This run uses the IHP SG13G2 PDK with a modified .lib file. The gates' delay, capacitance and power values were changed, so the results differ from those of the original IHP SG13G2. The other PDK files (.lef, .gds, wire RC) are unchanged.

--- src/rtl/dec_ib_src_arb.sv ---
`default_nettype none
// +--------------------------------------------------------------------------+
// | dec_ib_src_arb : N-source instruction-buffer arbiter + decode register   |
// | Rev 1.0                                                                  |
// +--------------------------------------------------------------------------+
module dec_ib_src_arb #(
   parameter int NSRC      = 2,
   parameter int NLANE     = 2,
   parameter int PKT_W     = 85,
   parameter int SB_W      = 2,
   parameter int PRIO_MODE = 0
) (
   input  logic                           clk,
   input  logic                           rst_l,
   input  logic                           flush,
   input  logic [NSRC*NLANE-1:0]          src_vld,
   input  logic [NSRC*NLANE*PKT_W-1:0]    src_pkt,
   input  logic [NSRC*SB_W-1:0]           src_sb,
   output logic [NSRC-1:0]                src_ack,
   input  logic [$clog2(NLANE+1)-1:0]     take_cnt,
   output logic [NLANE-1:0]               out_vld,
   output logic [NLANE*PKT_W-1:0]         out_pkt,
   output logic [SB_W-1:0]                out_sb,
   output logic [$clog2(NSRC)-1:0]        out_src,
   output logic [NLANE*31-1:0]            out_pc,
   output logic [NLANE-1:0]               out_pc4,
   output logic [NLANE*4-1:0]             out_err,
   output logic                           out_icaf2
);

   localparam int c_src_w  = $clog2(NSRC);
   localparam int c_take_w = $clog2(NLANE+1);
   localparam int c_grp_w  = NLANE*PKT_W;

   logic [NLANE-1:0]    r_vld;
   logic [c_grp_w-1:0]  r_pkt;
   logic [SB_W-1:0]     r_sb;
   logic [c_src_w-1:0]  r_src;
   logic [c_src_w-1:0]  r_rr;

   logic [c_take_w-1:0] w_cnt;
   logic [c_take_w-1:0] w_take;
   logic [NSRC-1:0]     w_req;
   logic                w_can_load;
   logic                w_load;
   logic [c_src_w-1:0]  w_win;
   logic [c_src_w-1:0]  w_idx;
   logic [c_src_w-1:0]  w_rr_nxt;
   logic [NLANE-1:0]    w_win_vld;
   logic [c_grp_w-1:0]  w_win_pkt;
   logic [SB_W-1:0]     w_win_sb;
   logic [NLANE-1:0]    w_sh_vld;
   logic [c_grp_w-1:0]  w_sh_pkt;

   always_comb begin
      w_cnt = '0;
      for (int l = 0; l < NLANE; l++)
         w_cnt = w_cnt + c_take_w'(r_vld[l]);
   end

   // Surplus take beyond what is held is simply ignored.
   assign w_take     = (take_cnt > w_cnt) ? w_cnt : take_cnt;
   assign w_can_load = (w_take == w_cnt) & ~flush;
   assign w_load     = rst_l & w_can_load & (|w_req);

   generate
      for (genvar s = 0; s < NSRC; s++) begin : g_req
         assign w_req[s]   = |src_vld[s*NLANE +: NLANE];
         assign src_ack[s] = w_load & (w_win == c_src_w'(s));
      end
   endgenerate

   always_comb begin
      w_win = '0;
      w_idx = '0;
      if (PRIO_MODE == 0) begin
         for (int s = 0; s < NSRC; s++)
            if (w_req[s]) w_win = c_src_w'(s);
      end else begin
         // Walk from farthest to nearest so the first request at/after rr wins.
         for (int k = NSRC-1; k >= 0; k--) begin
            w_idx = c_src_w'((int'(r_rr) + k) % NSRC);
            if (w_req[w_idx]) w_win = w_idx;
         end
      end
   end

   assign w_rr_nxt = (int'(w_win) == NSRC-1) ? '0 : w_win + 1'b1;

   always_comb begin
      w_win_vld = src_vld[w_win*NLANE +: NLANE];
      w_win_pkt = src_pkt[w_win*c_grp_w +: c_grp_w];
      w_win_sb  = src_sb[w_win*SB_W +: SB_W];
      for (int l = 0; l < NLANE; l++)
         if (!w_win_vld[l]) w_win_pkt[l*PKT_W +: PKT_W] = '0;
   end

   // Shift by the effective take; a take of zero holds, a full take empties.
   always_comb begin
      w_sh_vld = '0;
      w_sh_pkt = '0;
      for (int l = 0; l < NLANE; l++) begin
         for (int t = 0; t <= NLANE; t++) begin
            if ((int'(w_take) == t) && (l + t < NLANE)) begin
               w_sh_vld[l]                 = r_vld[l+t];
               w_sh_pkt[l*PKT_W +: PKT_W]  = r_pkt[(l+t)*PKT_W +: PKT_W];
            end
         end
      end
   end

   always_ff @(posedge clk) begin
      if (!rst_l) begin
         r_vld <= '0;
         r_pkt <= '0;
         r_sb  <= '0;
         r_src <= '0;
         r_rr  <= '0;
      end else if (flush) begin
         r_vld <= '0;
         r_pkt <= '0;
      end else if (w_load) begin
         r_vld <= w_win_vld;
         r_pkt <= w_win_pkt;
         r_sb  <= w_win_sb;
         r_src <= w_win;
         r_rr  <= w_rr_nxt;
      end else begin
         r_vld <= w_sh_vld;
         r_pkt <= w_sh_pkt;
      end
   end

   assign out_vld   = r_vld;
   assign out_pkt   = r_pkt;
   assign out_sb    = r_sb;
   assign out_src   = r_src;
   assign out_icaf2 = r_pkt[36];

   generate
      for (genvar l = 0; l < NLANE; l++) begin : g_dec
         assign out_pc[l*31 +: 31] = r_pkt[l*PKT_W+1  +: 31];
         assign out_pc4[l]         = r_pkt[l*PKT_W];
         assign out_err[l*4 +: 4]  = r_pkt[l*PKT_W+32 +: 4];
      end
   endgenerate

endmodule
`default_nettype wire

--- config.mk ---
export PLATFORM = ihp-sg13g2
export DESIGN_NAME = dec_ib_src_arb
export DESIGN_NICKNAME = d
export VERILOG_FILES = /design/src/rtl/dec_ib_src_arb.sv
export SDC_FILE = /design/constraint.sdc
export NUM_CORES = 1
export LEC_CHECK = 0
export BUFFER_PORTS_ARGS = -buffer_cell sg13g2_buf_2
export CAP_MARGIN = 10
export CORE_MARGIN = 18
export CORE_UTILIZATION = 55
export CTS_CLUSTER_DIAMETER = 120
export CTS_CLUSTER_SIZE = 5
export DETAILED_ROUTE_END_ITERATION = 7
export GPL_TIMING_DRIVEN = 0
export LIB_FILES = /design/modified/sg13g2_stdcell_typ_1p20V_25C.lib
export PLACE_DENSITY_LB_ADDON = 0.2
export SYNTH_ARGS = -nofsm -noshare
export SYNTH_HDL_FRONTEND = slang
export SYNTH_SLANG_ARGS = --single-unit
--- constraint.sdc ---
create_clock -name clk -period 4.3 [get_ports clk]
set_clock_uncertainty 0.1 [all_clocks]
set_input_delay 0.86 -clock clk [delete_from_list [all_inputs] [get_ports clk]]
set_output_delay 0.86 -clock clk [all_outputs]
set_load 0.05 [all_outputs]
--- ihp-sg13g2_excerpts/config.mk ---
# Some lines of ihp-sg13g2/config.mk
# A value set with ?= is a default, which the design's own settings replace.
export DONT_USE_CELLS += \
sg13g2_lgcp_1 \
sg13g2_sighold \
sg13g2_slgcp_1 \
sg13g2_dfrbp_2
export IO_PLACER_V ?= Metal2
export IO_PLACER_H ?= Metal3
export CORE_MARGIN ?= 17.5
export PLACE_DENSITY ?= 0.65
export MIN_ROUTING_LAYER    ?= Metal2
export MAX_ROUTING_LAYER    ?= Metal5
--- ihp-sg13g2_excerpts/tech.lef ---
# Some lines of ihp-sg13g2/lef/sg13g2_tech.lef
LAYER Metal2
  TYPE ROUTING ;
  DIRECTION VERTICAL ;
  PITCH 0.48 ;
  WIDTH 0.20 ;
END Metal2
LAYER Metal3
  TYPE ROUTING ;
  DIRECTION HORIZONTAL ;
  PITCH 0.42 ;
  WIDTH 0.20 ;
END Metal3
LAYER Metal4
  TYPE ROUTING ;
  DIRECTION VERTICAL ;
  PITCH 0.48 ;
  WIDTH 0.20 ;
END Metal4
LAYER Metal5
  TYPE ROUTING ;
  DIRECTION HORIZONTAL ;
  PITCH 0.42 ;
  WIDTH 0.20 ;
END Metal5
# Some lines of ihp-sg13g2/lef/sg13g2_stdcell.lef
SITE CoreSite
  CLASS CORE ;
  SIZE 0.48 BY 3.78 ;
END CoreSite
--- ihp-sg13g2_excerpts/setRC.tcl ---
# Some lines of ihp-sg13g2/setRC.tcl
# kohm/um and pF/um, for estimates until the routed wires are extracted.
set_layer_rc -layer Metal2 -resistance 2.53519E-03 -capacitance 1.69121E-04
set_layer_rc -layer Metal3 -resistance 1.54329E-03 -capacitance 1.82832E-04
set_layer_rc -layer Metal4 -resistance 6.31424E-04 -capacitance 1.66454E-04
set_layer_rc -layer Metal5 -resistance 6.84051E-04 -capacitance 8.57431E-05
set_wire_rc -signal -resistance 2.07259E-03 -capacitance 1.73072E-04
set_wire_rc -clock -resistance 2.48603E-03 -capacitance 1.44812E-04
--- ihp-sg13g2_excerpts/modified/cells.lib ---
/* Modified .lib (not the original IHP SG13G2 values) */
/* Excerpt of the modified library that the flow read. It holds, for a selection of cell families,
   the type with the most total area after synthesis of run 1. Some cells of the worst setup path
   after layout of run 1 are included. Delay tables are given for some arcs of that path, cut to the
   rows and columns near its slews and loads. Of an arc's conditions, only those that set its delay
   on the path are kept. The other tables are samples, cut to their first index points. Other cells,
   attributes and tables are omitted. */
/* /design/modified/sg13g2_stdcell_typ_1p20V_25C.lib (modified) */
library (sg13g2_stdcell_typ_1p20V_25C) {
  delay_model : table_lookup;
  capacitive_load_unit (1,pf);
  leakage_power_unit : "1pW";
  time_unit : "1ns";
  voltage_unit : "1V";
  nom_voltage : 1.2;
  power_lut_template (POWER_7x7ds1) {
    variable_1 : input_transition_time;
    variable_2 : total_output_net_capacitance;
  }
  lu_table_template (TIMING_DELAY_7x7ds1) {
    variable_1 : input_net_transition;
    variable_2 : total_output_net_capacitance;
  }
  power_lut_template (passive_POWER_7x1ds1) {
    variable_1 : input_transition_time;
  }
  cell (sg13g2_a221oi_1) {
    area : 14.5152;
    cell_leakage_power : 142.07;
    pin (Y) {
      direction : "output";
      function : "!((A1*A2)+(B1*B2)+C1)";
      timing () {
        related_pin : "B2";
        timing_sense : negative_unate;
        timing_type : combinational;
        when : "(A1 * !A2 * B1 * !C1)";
        cell_rise (TIMING_DELAY_7x7ds1) {
          index_1 ("0.0186, 0.0966");
          index_2 ("0.001, 0.0234, 0.039");
          values ( \
            "0.171738, 0.49104, 0.710645", \
            "0.218027, 0.540144, 0.760282" \
          );
        }
      }
      internal_power () {
        related_pin : "C1";
        rise_power (POWER_7x7ds1) {
          index_1 ("0.0186, 0.0966");
          index_2 ("0.001, 0.0234");
          values ( \
            "0.00557728, 0.0060449", \
            "0.00536285, 0.00568725" \
          );
        }
      }
    }
    pin (A1) {
      direction : "input";
      capacitance : 0.00225458;
    }
    pin (A2) {
      direction : "input";
      capacitance : 0.00228188;
    }
    pin (B1) {
      direction : "input";
      capacitance : 0.00222264;
    }
    pin (B2) {
      direction : "input";
      capacitance : 0.00229565;
    }
    pin (C1) {
      direction : "input";
      capacitance : 0.00217048;
    }
  }
  cell (sg13g2_and3_1) {
    area : 12.7008;
    cell_leakage_power : 155.462;
    pin (X) {
      direction : "output";
      function : "(A*B*C)";
      timing () {
        related_pin : "A";
        timing_sense : positive_unate;
        timing_type : combinational;
        cell_rise (TIMING_DELAY_7x7ds1) {
          index_1 ("0.0186, 0.0966, 0.174");
          index_2 ("0.001, 0.0234");
          values ( \
            "0.13575, 0.249917", \
            "0.183767, 0.298705", \
            "0.218722, 0.335978" \
          );
        }
      }
    }
    pin (A) {
      direction : "input";
      capacitance : 0.00238358;
    }
    pin (B) {
      direction : "input";
      capacitance : 0.00236355;
    }
    pin (C) {
      direction : "input";
      capacitance : 0.00237113;
    }
  }
  cell (sg13g2_buf_1) {
    area : 7.2576;
    cell_leakage_power : 110.317;
    pin (X) {
      direction : "output";
      function : "A";
    }
    pin (A) {
      direction : "input";
      capacitance : 0.00248973;
    }
  }
  cell (sg13g2_buf_16) {
    area : 45.36;
    pin (X) {
      direction : "output";
      function : "A";
      timing () {
        related_pin : "A";
        timing_sense : positive_unate;
        timing_type : combinational;
        cell_rise (TIMING_DELAY_7x7ds1) {
          index_1 ("0.0186, 0.0966");
          index_2 ("0.001, 0.3744");
          values ( \
            "0.103544, 0.240393", \
            "0.173179, 0.312236" \
          );
        }
      }
    }
    pin (A) {
      direction : "input";
      capacitance : 0.0187549;
    }
  }
  cell (sg13g2_dfrbpq_1) {
    area : 48.9888;
    cell_leakage_power : 367.572;
    pin (Q) {
      direction : "output";
      function : "IQ";
      timing () {
        related_pin : "CLK";
        timing_sense : non_unate;
        timing_type : rising_edge;
        cell_fall (TIMING_DELAY_7x7ds1) {
          index_1 ("0.0186, 0.0966, 0.174");
          index_2 ("0.0234, 0.039");
          values ( \
            "0.432874, 0.504523", \
            "0.510986, 0.582918", \
            "0.563261, 0.635115" \
          );
        }
      }
    }
    pin (CLK) {
      direction : "input";
      capacitance : 0.00238192;
      internal_power () {
        rise_power (passive_POWER_7x1ds1) {
          index_1 ("0.0186, 0.0966, 0.174");
          values ( \
            "0.0157969, 0.0152445, 0.0152823" \
          );
        }
      }
    }
    pin (D) {
      direction : "input";
      capacitance : 0.00122087;
    }
    pin (RESET_B) {
      direction : "input";
      capacitance : 0.00437453;
    }
    ff (IQ,IQN) {
      clear : "RESET_B'";
      clocked_on : "CLK";
      next_state : "D";
    }
  }
  cell (sg13g2_inv_1) {
    area : 5.4432;
    cell_leakage_power : 66.7834;
    pin (Y) {
      direction : "output";
      function : "!(A)";
    }
    pin (A) {
      direction : "input";
      capacitance : 0.00312552;
    }
  }
  cell (sg13g2_inv_2) {
    area : 7.2576;
    pin (Y) {
      direction : "output";
      function : "!(A)";
      timing () {
        related_pin : "A";
        timing_sense : negative_unate;
        timing_type : combinational;
        cell_rise (TIMING_DELAY_7x7ds1) {
          index_1 ("0.0966, 0.174");
          index_2 ("0.001, 0.0468, 0.078");
          values ( \
            "0.0558814, 0.210349, 0.285017", \
            "0.068602, 0.265774, 0.349403" \
          );
        }
      }
    }
    pin (A) {
      direction : "input";
      capacitance : 0.00618562;
    }
  }
  cell (sg13g2_mux2_1) {
    area : 18.144;
    cell_leakage_power : 128.096;
    pin (X) {
      direction : "output";
      function : "(!S*A0)+(S*A1)";
      timing () {
        related_pin : "A0";
        timing_sense : positive_unate;
        timing_type : combinational;
        cell_rise (TIMING_DELAY_7x7ds1) {
          index_1 ("0.0186, 0.0966, 0.174");
          index_2 ("0.001, 0.0234");
          values ( \
            "0.15708, 0.297491", \
            "0.22769, 0.368763", \
            "0.27574, 0.418588" \
          );
        }
      }
    }
    pin (A0) {
      direction : "input";
      capacitance : 0.00233566;
    }
    pin (A1) {
      direction : "input";
      capacitance : 0.00242307;
    }
    pin (S) {
      direction : "input";
      capacitance : 0.00424226;
    }
  }
  cell (sg13g2_nand2b_1) {
    area : 9.072;
    pin (Y) {
      direction : "output";
      function : "!(!A_N*B)";
      timing () {
        related_pin : "B";
        timing_sense : negative_unate;
        timing_type : combinational;
        cell_fall (TIMING_DELAY_7x7ds1) {
          index_1 ("0.0186, 0.0966");
          index_2 ("0.001, 0.0234");
          values ( \
            "0.0556474, 0.194784", \
            "0.0899186, 0.24691" \
          );
        }
      }
    }
    pin (A_N) {
      direction : "input";
      capacitance : 0.0017489;
    }
    pin (B) {
      direction : "input";
      capacitance : 0.00235979;
    }
  }
  cell (sg13g2_nand4_1) {
    area : 10.8864;
    cell_leakage_power : 59.5217;
    pin (Y) {
      direction : "output";
      function : "!(A*B*C*D)";
    }
    pin (A) {
      direction : "input";
      capacitance : 0.0022394;
    }
    pin (B) {
      direction : "input";
      capacitance : 0.00234807;
    }
    pin (C) {
      direction : "input";
      capacitance : 0.00236267;
    }
    pin (D) {
      direction : "input";
      capacitance : 0.00233949;
    }
  }
  cell (sg13g2_nor2b_1) {
    area : 9.072;
    cell_leakage_power : 93.7858;
    pin (Y) {
      direction : "output";
      function : "!(A+!B_N)";
      timing () {
        related_pin : "B_N";
        timing_sense : positive_unate;
        timing_type : combinational;
        cell_fall (TIMING_DELAY_7x7ds1) {
          index_1 ("0.0966, 0.174, 0.3294");
          index_2 ("0.001, 0.0234");
          values ( \
            "0.179108, 0.28614", \
            "0.219325, 0.32826", \
            "0.275084, 0.389114" \
          );
        }
      }
    }
    pin (A) {
      direction : "input";
      capacitance : 0.00257266;
    }
    pin (B_N) {
      direction : "input";
      capacitance : 0.00199402;
    }
  }
  cell (sg13g2_o21ai_1) {
    area : 9.072;
    cell_leakage_power : 143.103;
    pin (Y) {
      direction : "output";
      function : "!((A1+A2)*B1)";
      timing () {
        related_pin : "A1";
        timing_sense : negative_unate;
        timing_type : combinational;
        cell_rise (TIMING_DELAY_7x7ds1) {
          index_1 ("0.0186, 0.0966");
          index_2 ("0.001, 0.0234");
          values ( \
            "0.0995938, 0.333204", \
            "0.142069, 0.381488" \
          );
        }
      }
      internal_power () {
        related_pin : "B1";
        rise_power (POWER_7x7ds1) {
          index_1 ("0.0186, 0.0966, 0.174");
          index_2 ("0.001, 0.0234");
          values ( \
            "0.00182971, 0.00238457", \
            "0.00166401, 0.00212956", \
            "0.00182421, 0.00197327" \
          );
        }
      }
    }
    pin (A1) {
      direction : "input";
      capacitance : 0.00286582;
    }
    pin (A2) {
      direction : "input";
      capacitance : 0.00283951;
    }
    pin (B1) {
      direction : "input";
      capacitance : 0.00272819;
    }
  }
  cell (sg13g2_or3_1) {
    area : 12.7008;
    cell_leakage_power : 121.923;
    pin (X) {
      direction : "output";
      function : "(A+B+C)";
      timing () {
        related_pin : "A";
        timing_sense : positive_unate;
        timing_type : combinational;
        cell_rise (TIMING_DELAY_7x7ds1) {
          index_1 ("0.0186, 0.0966");
          index_2 ("0.001, 0.0234, 0.039");
          values ( \
            "0.0929612, 0.190364, 0.253306", \
            "0.151836, 0.249807, 0.312692" \
          );
        }
      }
    }
    pin (A) {
      direction : "input";
      capacitance : 0.00212727;
    }
    pin (B) {
      direction : "input";
      capacitance : 0.00207266;
    }
    pin (C) {
      direction : "input";
      capacitance : 0.00197053;
    }
  }
  cell (sg13g2_tiehi) {
    area : 7.2576;
    cell_leakage_power : 51.6788;
    pin (L_HI) {
      direction : "output";
      function : "1";
    }
  }
}
Results with the modified .lib:
# Word level (Yosys, flattened, before mapping)
# Cells that the tools add are included.
# W data, S select, Z words.
# totals
regBits,175
out_inout_bits,250
wordCells,39
# classes
add_sub_neg,1
multipliers,1
order_cmp,1
n_eq_ne,4
shift,3
muxes,10
n_bitwise,8
n_reduce_logical,5
# op_table
operator,count
$mux W85,4
$shiftx A340 B10 Y170,1
$mux W170,1
$mul A1 B7 Y8 const B,1
$shiftx A4 B3 Y2,2
$and A1 B1 Y1,5
$mux W2,2
$reduce_or A2 Y1,2
$reduce_or A4 Y1,1
$mux W1,3
$ne A3 B2 Y1 const B,1
$not A1 Y1,3
$add A1 B1 Y2,1
$eq A2 B2 Y1,1
$eq A2 B2 Y1 const B,1
$gt A2 B2 Y1,1
$logic_not A2 Y1,1
$ne A2 B2 Y1 const B,1
$reduce_and A2 Y1,1

# Logic depth before layout (Yosys ltp)
# Gate-level depths: netlist of run 1.
# logic_depth
ltp_word,8
mapped_depth,10
depth_no_buf,4

# Least setup slack after synthesis of run 1
# OpenSTA, ideal clock, no wires.
# synth_path
kind,register -> output
start,reg r_vld[0] (netlist: out_vld[0])
end,out src_ack[1]
arrival_time_ns,2.549
path_slack_ns,0.791
path_stages_with_launch,9
path_cell_list,dfrbpq_1 -> buf_8 -> nor2b_1 -> a221oi_1 -> buf_8 -> buf_8 -> buf_2 -> nand2b_1 -> inv_1
# synth_via
elab_chain_len,8
# synth_lines
element,line,source
start: declaration,35,logic [NLANE-1:0] r_vld;
start signal: assignment,123,r_vld <= w_win_vld;
start signal: assignment,129,r_vld <= w_sh_vld;
$add A1 B1 Y2 (*),58,w_cnt = w_cnt + c_take_w'(r_vld[l]);
$gt A2 B2 Y1,62,assign w_take = (take_cnt > w_cnt) ? w_cnt : take_cnt;
$mux W2,62,
$eq A2 B2 Y1 (*),63,assign w_can_load = (w_take == w_cnt) & ~flush;
$and A1 B1 Y1 (*),63,
$and A1 B1 Y1 (*) (2 in a row),64,assign w_load = rst_l & w_can_load & (|w_req);
$and A1 B1 Y1 (*),69,assign src_ack[s] = w_load & (w_win == c_src_w'(s));
end: declaration,19,"output logic [NSRC-1:0] src_ack,"
# Mark *: on every way between the ends. The rest lies on a longest branch, timed or not.

# Final worst setup path of run 1
# layout_path
start,reg r_vld[1] (netlist: out_vld[1])
end,out src_ack[1]
# Same word-level chain as after synthesis.

# Use of the excerpt's cells after synthesis of run 1
# synth_cell_usage
cell,count,total_area_um2
dfrbpq_1,175,8573.0
a221oi_1,172,2496.6
o21ai_1,173,1569.5
mux2_1,85,1542.2
buf_1,177,1284.6
and3_1,88,1117.7
nand4_1,85,925.3
nand2b_1,89,807.4
inv_1,94,511.7
buf_16,1,45.4
nor2b_1,5,45.4
or3_1,1,12.7
tiehi,1,7.3
types not in the excerpt (11),462,5069.4
all cells,1608,24008.1

# Cell delays on the worst setup path of the routed design of run 1
# Extracted parasitics: loads include the wires, and delays are computed at the effective capacitance, not at the whole load.
# layout_path_start
kind,register -> output
launch_clk_at_ns,0.8122
# layout_path_arcs
cell,arc,edges,input_wire_delay_ns,in_slew_ns,fanout,load_pF,arc_delay_ns,out_arrival_ns
dfrbpq_1,CLK -> Q,rise -> fall,0.0000,0.0541,6,0.0255,0.4778,1.2900
nor2b_1,B_N -> Y,fall -> fall,0.0004,0.1737,1,0.0036,0.2319,1.5223
a221oi_1,B2 -> Y,fall -> rise,0.0000,0.0581,1,0.0106,0.3330,1.8554
buf_8,A -> X,rise -> rise,0.0001,0.3220,5,0.0391,0.3117,2.1672
buf_16,A -> X,rise -> rise,0.0007,0.0829,2,0.0246,0.1697,2.3376
buf_16,A -> X,rise -> rise,0.0003,0.0426,4,0.0565,0.1451,2.4829
buf_16,A -> X,rise -> rise,0.0012,0.0522,2,0.0300,0.1442,2.6283
buf_16,A -> X,rise -> rise,0.0005,0.0421,2,0.0187,0.1310,2.7599
nand2b_1,B -> Y,rise -> fall,0.0004,0.0365,2,0.0101,0.1215,2.8817
inv_2,A -> Y,fall -> rise,0.0001,0.1050,1,0.0142,0.1031,2.9849
buf_8,A -> X,rise -> rise,0.0003,0.0821,1,0.0563,0.2001,3.1853
# layout_capture
arrival_time_ns,3.1868
required_ns,3.3400
path_slack_ns,0.1532

Results with the modified .lib:
==> summary.txt, run 1 <==
Status
  – Outcome: finished, violations left
  – Failing checks: fanout limit

Power
  – Total power divided by cell area: around 190 nW/um^2
  – Worst vdd ir: ~8.0 mV
  – Power Total: 6.424 mW
  – Pleak: between 700 and 800 nW

Floorplan
  – Core Rows: 55
  – I/O pin count: around 600
  – Die area: between 50,000 and 60,000 um^2
  – TAP cells: 0
  – Core area: about 43,000 um^2
  – Die Wd: 244.9 um
  – Initial core utilization: between 50% and 60%
  – Die Ht: ~240 um

Clocking
  – Cts hold-fix bufs: 0
  – Max Root-Sink Buffers: 3
  – Worst-Skew Late Latency: about 0.81 ns
  – Clock sink count: roughly 180
  – CTS clk-pin slew, worst paths: 0.05 ns
  – H-tree Lvls: 5
  – Num CTS Buffers: between 40 and 50
  – CTS tree: done
  – Root Driver: buf_8

Routing
  – DRC violation count after routing: 0
  – Via density: roughly 6.3
  – Antenna Nets Post-Route: 0
  – TritonRoute pass-1 iters: 5
  – Wl on Metal2: about 41,000 um
  – DR vias: 16,634
  – Metal3 WL: around 40,000 um
  – Wire length on Metal4: a little under 7000 um
  – Routed len/inst: ~33 um
  – Total Routed Length: roughly 87,000 um
  – Initial DRC count: ~1,600
  – Top Layer Used: Metal5

Timing
  – Fin. Hold Viols: 0
  – Period utilization: 96.44%
  – Fmax: around 240 MHz
  – Slew Viols, Final: 0
  – Relative max-transition margin: around 73%
  – Max-fanout violation count: 1
  – RSZ-0062 raised after global routing: false
  – Hold WS: ~0.42 ns
  – Final setup fails: 0
  – Fin crit period: ~4.1 ns
  – Setup_tns: 0 ns
  – Worst-Margin Slew: between 0.6 and 0.7 ns
  – PnR worst setup slack: roughly 0.15 ns

Critical path
  – Worst path most repeated cell: buf_16
  – Critical Path RT: around 3.3 ns
  – Max FO, Critical Path: 6
  – CP Buf/Inv Count: 7
  – Max incr delay on CP: between 0.4 and 0.5 ns
  – Worst path slowest cell: dfrbpq_1
  – CP arrival: about 3.2 ns
  – Worst setup EP type: output port
  – Kind of critical path: reg -> out
  – CP cell instances: nor2b_1 > a221oi_1 > buf_8 > buf_16 > buf_16 > buf_16 > buf_16 > nand2b_1 > inv_2 > buf_8
  – Crit path max-delay family: buffers and inverters
  – CP Launch Type: register

Layout
  – Design Area, Final: roughly 34,000 um^2
  – Most common cell after layout, fill and taps aside: buf_2
  – Core Util, Final: 78.70%
  – Area grow syn2layout: 41.97%
  – Fill cells: 1,919
  – Final Net Count: 2,995
  – Final Non-Filler Cells: ~2,700
  – Ratio of cells with drive above 1 in the final layout: roughly 29%
  – Most frequent cells in the layout: buf_2, buf_1, a21o_1, tiehi, dfrbpq_1
  – N_diodes: 0

Synth
  – Yosys top cell area share: a little over a third
  – Synth area leader: dfrbpq_1
  – Unique masters post-synth: 24
  – Sequential fraction of the synthesis area: around 36%
  – Mapped Cells: about 1,600
  – Mapped Area: ~24,000 um^2
  – Mean Syn Cell Area: about 15 um^2
  – Synthesis-stage register bit count: around 180
  – Ranking of synthesized cells by area: dfrbpq_1, a221oi_1, a21o_1
  – Yosys warning count: 1

Place
  – PortBufs: 600
  – Inst Count DP: approximately 2,600
  – Area after DPL: 32,130 um^2
  – Routability Congestion: 0.6177
  – Worst setup slack after placement: -1.253 ns
  – HPWL Detailed: a little over 70,000 um

Hold path
  – Min-Delay Path Class: in -> reg

Global route
  – Largest net degree at the start of global routing: 17
  – Wire length of the first global-routing pass: approximately 130,000 um
  – Overflow after GRT: 0
  – GRT Total Usage: 18.20%
  – Number of global-route vias before repair: roughly 16,000
  – Initial antenna violation count: 0

Job
  – Max-cap viol count: 0
power breakdown:
part,internal [mW],switching [mW]
clock,1.69,0.577
sequential,3.21,0.0257
combinational,0.471,0.450
flip-flops by register name (all words and copies together), names as in the netlist:
signal and count:
out_pkt 170, out_sb 2, out_vld 2, out_src 1
worst paths after layout:
kind	from	endpoint	slack [ns]	depth (start not counted)
setup reg to reg	out_vld[1]	out_pkt[53]	0.36	10
setup / recovery	out_vld[1]	src_ack[1]	0.15	10
hold reg to reg	out_pkt[71]	out_pkt[71]	0.55	2
hold / removal	rst_l	out_sb[0]	0.42	3
metal layers:
metal   track usage, %  up-vias
Metal1               -     7898
Metal2           44.35     7741
Metal3           28.95      989
Metal4           1.289        6
Metal5               0        -
cell families after synthesis:
group	count (synthesis)	share of synthesized area, %
flip-flops	175	35.71
AO/OA/AOI/OAI	611	29.66
buffers and inverters	375	12.60
AND/OR/NAND/NOR	361	15.58
other	1	0.03023
multiplexers	85	6.424
worst register-to-register path, stage by stage (launching register included):
cell and delay [ns]:
dfrbpq_1 0.48, nor2b_1 0.23, a221oi_1 0.33, buf_8 0.31
buf_1 0.22, buf_8 0.22, buf_2 0.40, buf_2 0.36
buf_1 0.40, o21ai_1 0.19, a221oi_1 0.31
area by class of cell:
type | count | area, um^2 | area share [%]
multi-input cells | 1057 | 12400 | 36.39
repair buffers | 811 | 7134 | 20.93
inverters | 94 | 513.5 | 1.507
plain buffers | 279 | 2575 | 7.554
clock buffers | 64 | 1613 | 4.732
tie cells | 175 | 1270 | 3.726
flip-flops and latches | 175 | 8575 | 25.16
repair_timing:
| action | CTS | global route |
|---|---|---|
| gates resized for setup | 34 | 4 |
| setup buffers | 15 | 0 |
| pin swaps | 2 | 1 |
| endpoints found under the setup margin | 155 | 20 |
cell usage after synthesis:
library cell  count
and2_1           85
buf_4            11
nand2_1           2
a21oi_1          90
dfrbpq_1        175
buf_1           177
buf_16            1
buf_8            13
nand3_1           1
o21ai_1         173
or2_1             1
inv_1            94
or3_1             1
nand2b_1         89
mux2_1           85
nor2_1            4
and3_1           88
a21oi_2           1
buf_2            79
a21o_1          175
nand4_1          85
a221oi_1        172
tiehi             1
nor2b_1           5
Power figures use the tool's default switching activity.
==> inputs of run 2 (changes only) <==
--- a/config.mk
+++ b/config.mk
@@ -7,2 +7,3 @@
 export LEC_CHECK = 0
+export ABC_AREA = 1
 export BUFFER_PORTS_ARGS = -buffer_cell sg13g2_buf_2
@@ -10,3 +11,3 @@
 export CORE_MARGIN = 18
-export CORE_UTILIZATION = 55
+export CORE_UTILIZATION = 54
 export CTS_CLUSTER_DIAMETER = 120
--- a/constraint.sdc
+++ b/constraint.sdc
@@ -4,2 +4,2 @@
 set_output_delay 0.86 -clock clk [all_outputs]
-set_load 0.05 [all_outputs]
+set_load 0.1 [all_outputs]
Results with the modified .lib:
==> summary.txt, run 2 <==
Floorplan
  – Core Rows: 52
  – Core area: 39,340 um^2
  – Die Ht: 236.8 um
  – TAP cells: 0
  – Die area: about 56,000 um^2
  – Initial core utilization: a little under three fifths
  – Die Wd: roughly 240 um
  – I/O pin count: between 600 and 700

Routing
  – Initial DRC count: 1,159
  – Metal3 WL: roughly 33,000 um
  – DR vias: 15,109
  – Via density: 5.571
  – Antenna Nets Post-Route: 0
  – Total Routed Length: 76,740 um
  – DRC violation count after routing: 0
  – Wire length on Metal4: between 5000 and 6000 um
  – Routed len/inst: roughly 28 um
  – Wl on Metal2: ~38,000 um
  – TritonRoute pass-1 iters: 5

Layout
  – Fill cells: 1,741
  – Most frequent cells in the layout: buf_2, nand2_1, buf_1
  – Core Util, Final: between 80% and 90%
  – Final Net Count: 3,052
  – N_diodes: 0
  – Area grow syn2layout: 44.72%
  – Largest register FFs: between 150 and 200
  – Ratio of cells with drive above 1 in the final layout: 26.84%
  – Most common cell after layout, fill and taps aside: buf_2
  – Design Area, Final: about 31,000 um^2

Synth
  – Most common flop cell mapped by yosys: dfrbpq_1
  – Mapped Area: ~22,000 um^2
  – Synth area leader: dfrbpq_1
  – Top-count cell post-synth: nand2_1
  – Synthesis-stage register bit count: approximately 180
  – Yosys top cell area share: 39.39%
  – Post-synth top cells: nand2_1, inv_1, nand3_1, dfrbpq_1, a21oi_1
  – Sequential fraction of the synthesis area: between 30 and 40%
  – Yosys warning count: 1
  – Unique masters post-synth: 21
  – Mapped Cells: approximately 1,700
  – Ranking of synthesized cells by area: dfrbpq_1, nand2_1, nand3_1
  – Mean Syn Cell Area: around 13 um^2

Critical path
  – Kind of critical path: reg -> out
  – Critical Path RT: roughly 3.3 ns
  – Max FO, Critical Path: 5
  – Worst setup EP type: output port
  – CP arrival: 3.14 ns
  – CP Launch Type: register

Global route
  – Largest net degree at the start of global routing: 17
  – Initial antenna violation count: 0
  – GRT Total Usage: about 17%
  – Number of global-route vias before repair: between 10,000 and 15,000
  – Overflow after GRT: 0
  – Wire length of the first global-routing pass: approximately 110,000 um

Place
  – HPWL Detailed: 63,650 um
  – PortBufs: around 600
  – Routability Congestion: around 0.6
  – Area after DPL: 29,470 um^2

Clocking
  – Clock sink count: around 180
  – H-tree Lvls: 5
  – Cts hold-fix bufs: 0
  – CTS clk-pin slew, worst paths: 0.06 ns
  – Max Root-Sink Buffers: 3
  – CTS tree: done
  – Worst-Skew Late Latency: slightly above 0.8 ns
  – Num CTS Buffers: 49
  – Root Driver: buf_8

Timing
  – Fmax: 243.9 MHz
  – Slew Viols, Final: 0
  – Max-fanout violation count: 1
  – Period utilization: 95.36%
  – Fin. Hold Viols: 0
  – Worst-Margin Slew: around 0.64 ns
  – Relative max-transition margin: 74.52%
  – Fin crit period: slightly above 4 ns
  – Final setup fails: 0

Power
  – Power Total: 6.443 mW
  – Worst vdd ir: 6.697 mV
  – Pleak: between 600 and 700 nW
  – Total power divided by cell area: ~200 nW/um^2

Job
  – Max-cap viol count: 0

Status
  – Outcome: finished, violations left
  – Failing checks: fanout limit

Hold path
  – Min-Delay Path Class: in -> reg
run 2: cells by family (layout without fill, tap and decap cells):
family,Yosys count,after routing,share of synthesized area (%)
muxes,87,87,7.253
buffers and inverters,487,1306,15.85
and+or+nand+nor,623,623,23.03
other,1,175,0.03335
AOI/OAI and AO/OA,346,346,14.44
DFF,175,175,39.39
run 2: per-stage QoR:
stage	hold slack, ns	setup slack [ns]	cells	TNS [ns]
after floorplan	0.9295	0.3106	1893	0
after global placement	0.4823	-0.02281	2495	-0.02281
after detailed placement	0.4986	-1.751	2631	-134.98
after CTS	0.2293	0.002931	2705	0
after global routing	0.2198	-0.03577	2712	-0.1004
final	0.2729	0.1996	2712	0
run 2: worst paths after layout:
path / start / endpoint / slack [ns] / cells past startpoint
worst max-delay path: out_vld[1] / src_ack[0] / 0.20 / 12
worst min-delay path: rst_l / out_sb[1] / 0.27 / 3
worst max register to register: out_vld[1] / out_pkt[142] / 0.28 / 14
worst min register to register: out_src / out_src / 0.56 / 2
run 2: cell type report:
class                           count  area, um^2  share of cell area (%)
Sequential cell                   175        8577                   27.23
Clock buffer                       64        1613                   5.121
Timing Repair Buffer              757        6793                   21.57
Tie cell                          175        1270                   4.032
Inverter                          269        1511                   4.799
Multi-Input combinational cell   1056        9742                   30.93
Buffer                            216        1990                   6.319
run 2: critical path: stages (launching register included):
cell and delay, ns:
dfrbpq_2 0.44, buf_8 0.19, nand2b_1 0.16, nand3_1 0.12, nand3_1 0.22, buf_8 0.27, buf_16 0.17, inv_16 0.06
buf_16 0.14, buf_16 0.13, nand2_2 0.10, inv_4 0.09, buf_16 0.19
run 2: where the power goes:
group | switching, mW | total, mW | internal (mW)
Sequential | 0.0248 | 3.24 | 3.22
Combinational | 0.551 | 0.961 | 0.409
Clock | 0.555 | 2.24 | 1.69
run 2: per-layer routing:
layer	vias up	track usage [%]	part of all wire, %
Metal2	6960	42.34	49
Metal4	17	1.406	6.9
Metal1	7388	-	-
Metal5	-	0	0.18
Metal3	744	27.05	44
run 2: timing repair:
action	in CTS	in global routing
cloned	0	0
gates resized for setup	37	7
setup buffers	11	5
pin swaps	1	2
setup endpoints to repair	124	2
==> inputs of run 3 (changes only) <==
SETUP_SLACK_MARGIN = 0.5   (was default)
Results with the modified .lib:
==> summary.txt, run 3 (synthesized netlist as in run 2, its figures left out) <==
Clocking
  – Worst-Skew Late Latency: slightly above 0.8 ns
  – CTS tree: done
  – Num CTS Buffers: between 40 and 50
  – Clock sink count: between 150 and 200
  – H-tree Lvls: 5
  – Root Driver: buf_8
  – Max Root-Sink Buffers: 3
  – CTS clk-pin slew, worst paths: roughly 0.050 ns
  – Cts hold-fix bufs: 0

Job
  – Max-cap viol count: 0

Routing
  – Antenna Nets Post-Route: 0
  – Top Layer Used: Metal5
  – Wire length on Metal4: 5757 um
  – Metal3 WL: between 30,000 and 40,000 um
  – Wl on Metal2: a little under 40,000 um
  – DRC violation count after routing: 0
  – Routed len/inst: roughly 29 um
  – TritonRoute pass-1 iters: 5
  – Via density: roughly 5.6
  – Total Routed Length: 78,460 um
  – Initial DRC count: ~1,200
  – DR vias: between 15,000 and 20,000

Critical path
  – CP cell instances: buf_2 > inv_2 > nor2_1 > buf_4 > nand3_1 > buf_8 > buf_16 > buf_16 > inv_8 > buf_16 > buf_16 > buf_16 > nand2_2 > inv_4 > buf_16
  – Worst path most repeated cell: buf_16
  – Critical Path RT: 3.34 ns
  – CP Launch Type: input pin
  – CP Buf/Inv Count: 12
  – Worst reg2reg path startpoint: out_vld[0]
  – CP startpoint: rst_l
  – Kind of critical path: in -> out
  – Worst path slowest cell: buf_4
  – Max incr delay on CP: 0.43 ns
  – CP arrival: 3.44 ns
  – Worst setup EP type: output port
  – Crit path max-delay family: buffers and inverters
  – Max FO, Critical Path: 8

Timing
  – Relative max-transition margin: 77.35%
  – Worst-Margin Slew: ~0.57 ns
  – Fmax: around 230 MHz
  – RSZ-0062 raised after global routing: true
  – Setup_tns: -0.1562 ns
  – Fin. Hold Viols: 0
  – Max-fanout violation count: 1
  – Fin crit period: ~4.4 ns
  – Final setup fails: 2
  – Period utilization: 102.3%
  – Slew Viols, Final: 0
  – PnR worst setup slack: -0.1008 ns

Power
  – Power Internal: 5.325 mW
  – Logic pwr share: between 10% and 20%
  – Sw frac: ~18%
  – Register share of total power: around half
  – Power Total: 6.466 mW
  – Pleak: ~630 nW
  – Worst vdd ir: ~6.5 mV
  – Clock power frac: approximately a third
  – NetSw: 1.140 mW
  – Total power divided by cell area: just over 200 nW/um^2

Place
  – HPWL Detailed: 65,100 um
  – Worst setup slack after placement: -1.790 ns
  – PortBufs: between 600 and 700
  – Routability Congestion: just over 0.6
  – Area after DPL: between 20,000 and 30,000 um^2

Floorplan
  – Initial core utilization: a little under three fifths
  – TAP cells: 0
  – Core Rows: between 50 and 60
  – Die Ht: 236.8 um
  – Core area: roughly 39,000 um^2
  – Die area: about 56,000 um^2
  – Die Wd: 236.8 um
  – I/O pin count: between 600 and 700

Global route
  – GRT Total Usage: between 15 and 20%
  – Number of global-route vias before repair: about 15,000
  – Wire length of the first global-routing pass: 112,000 um
  – Initial antenna violation count: 0
  – Largest net degree at the start of global routing: 17
  – Overflow after GRT: 0

Layout
  – Most frequent cells in the layout: buf_2, nand2_1, buf_1
  – Area grow syn2layout: 45.94%
  – Most common cell after layout, fill and taps aside: buf_2
  – N_diodes: 0
  – Design Area, Final: between 30,000 and 40,000 um^2
  – Ratio of cells with drive above 1 in the final layout: 27.74%
  – Core Util, Final: around 81%
  – Final Net Count: ~3,000
  – Fill cells: approximately 1,700
  – Largest register FFs: 170

Status
  – Failing checks: fanout limit, setup timing
  – Outcome: finished, violations left

Hold path
  – Hold path startpoint: rst_l
  – Min-Delay Path Class: in -> reg
-- run 3: cell types whose count changed in the layout (fill, tap and decap cells not counted), sizes merged --
cell,delta
buf,+6
-- run 3: per-layer routing --
metal / GRT usage [%] / vias to the layer above
Metal1: - / 7414
Metal2: 43.65 / 7000
Metal3: 27.33 / 760
Metal4: 1.740 / 14
Metal5: 0 / -
-- run 3: cell type report --
class / count / area (um^2) / share of cell area (%)
timing repair buffer: 761 / 6985 / 21.99
tie: 175 / 1270 / 3.999
multi-input combinational: 1056 / 9758 / 30.72
sequential: 175 / 8577 / 27.00
clock buffer: 64 / 1613 / 5.079
inverter: 269 / 1493 / 4.702
buffer: 218 / 2065 / 6.501
-- run 3: repair_timing --
action                     in CTS  in global routing
setup buffers                  17                  2
gates resized for setup        42                 35
pin swaps                       1                  1
setup endpoints to repair     164                135
-- run 3: metrics by stage --
| stage | hold WS, ns | std cells |
|---|---|---|
| global route | 0.2549 | 2718 |
| detailed placement | 0.5194 | 2631 |
| floorplan | 0.8441 | 1893 |
| global placement | 0.4807 | 2495 |
| finish | 0.2944 | 2718 |
| CTS | 0.2419 | 2712 |
-- run 3: path summary, 6_finish.rpt --
path / slack (ns) / endpoint / cells after the start
worst max register to register: 0.62 / out_pkt[33] / 15
worst min register to register: 0.57 / out_pkt[164] / 2
worst min-delay path: 0.29 / out_src / 3
worst max-delay path: -0.10 / src_ack[1] / 15
-- run 3: worst register-to-register path, stage delays in order, from the launching register on --
cell and delay, ns:
dfrbpq_2 0.42, buf_1 0.19, inv_1 0.09, nand2b_1 0.10
nand3_1 0.18, nand3_1 0.14, buf_8 0.20, buf_16 0.15
buf_16 0.14, buf_1 0.30, buf_16 0.28, buf_8 0.23
buf_8 0.21, buf_2 0.27, o21ai_1 0.15, a21oi_1 0.21
-- run 3: power groups by stage --
stage,clock network (mW),registers (mW),logic [mW]
2_1_floorplan,0,3.45,0.404
3_3_place_gp,0,3.29,0.857
3_5_place_dp,0,3.30,0.923
4_1_cts,2.24,3.24,0.954
5_1_grt,2.32,3.24,1.04
6_report,2.24,3.24,0.982
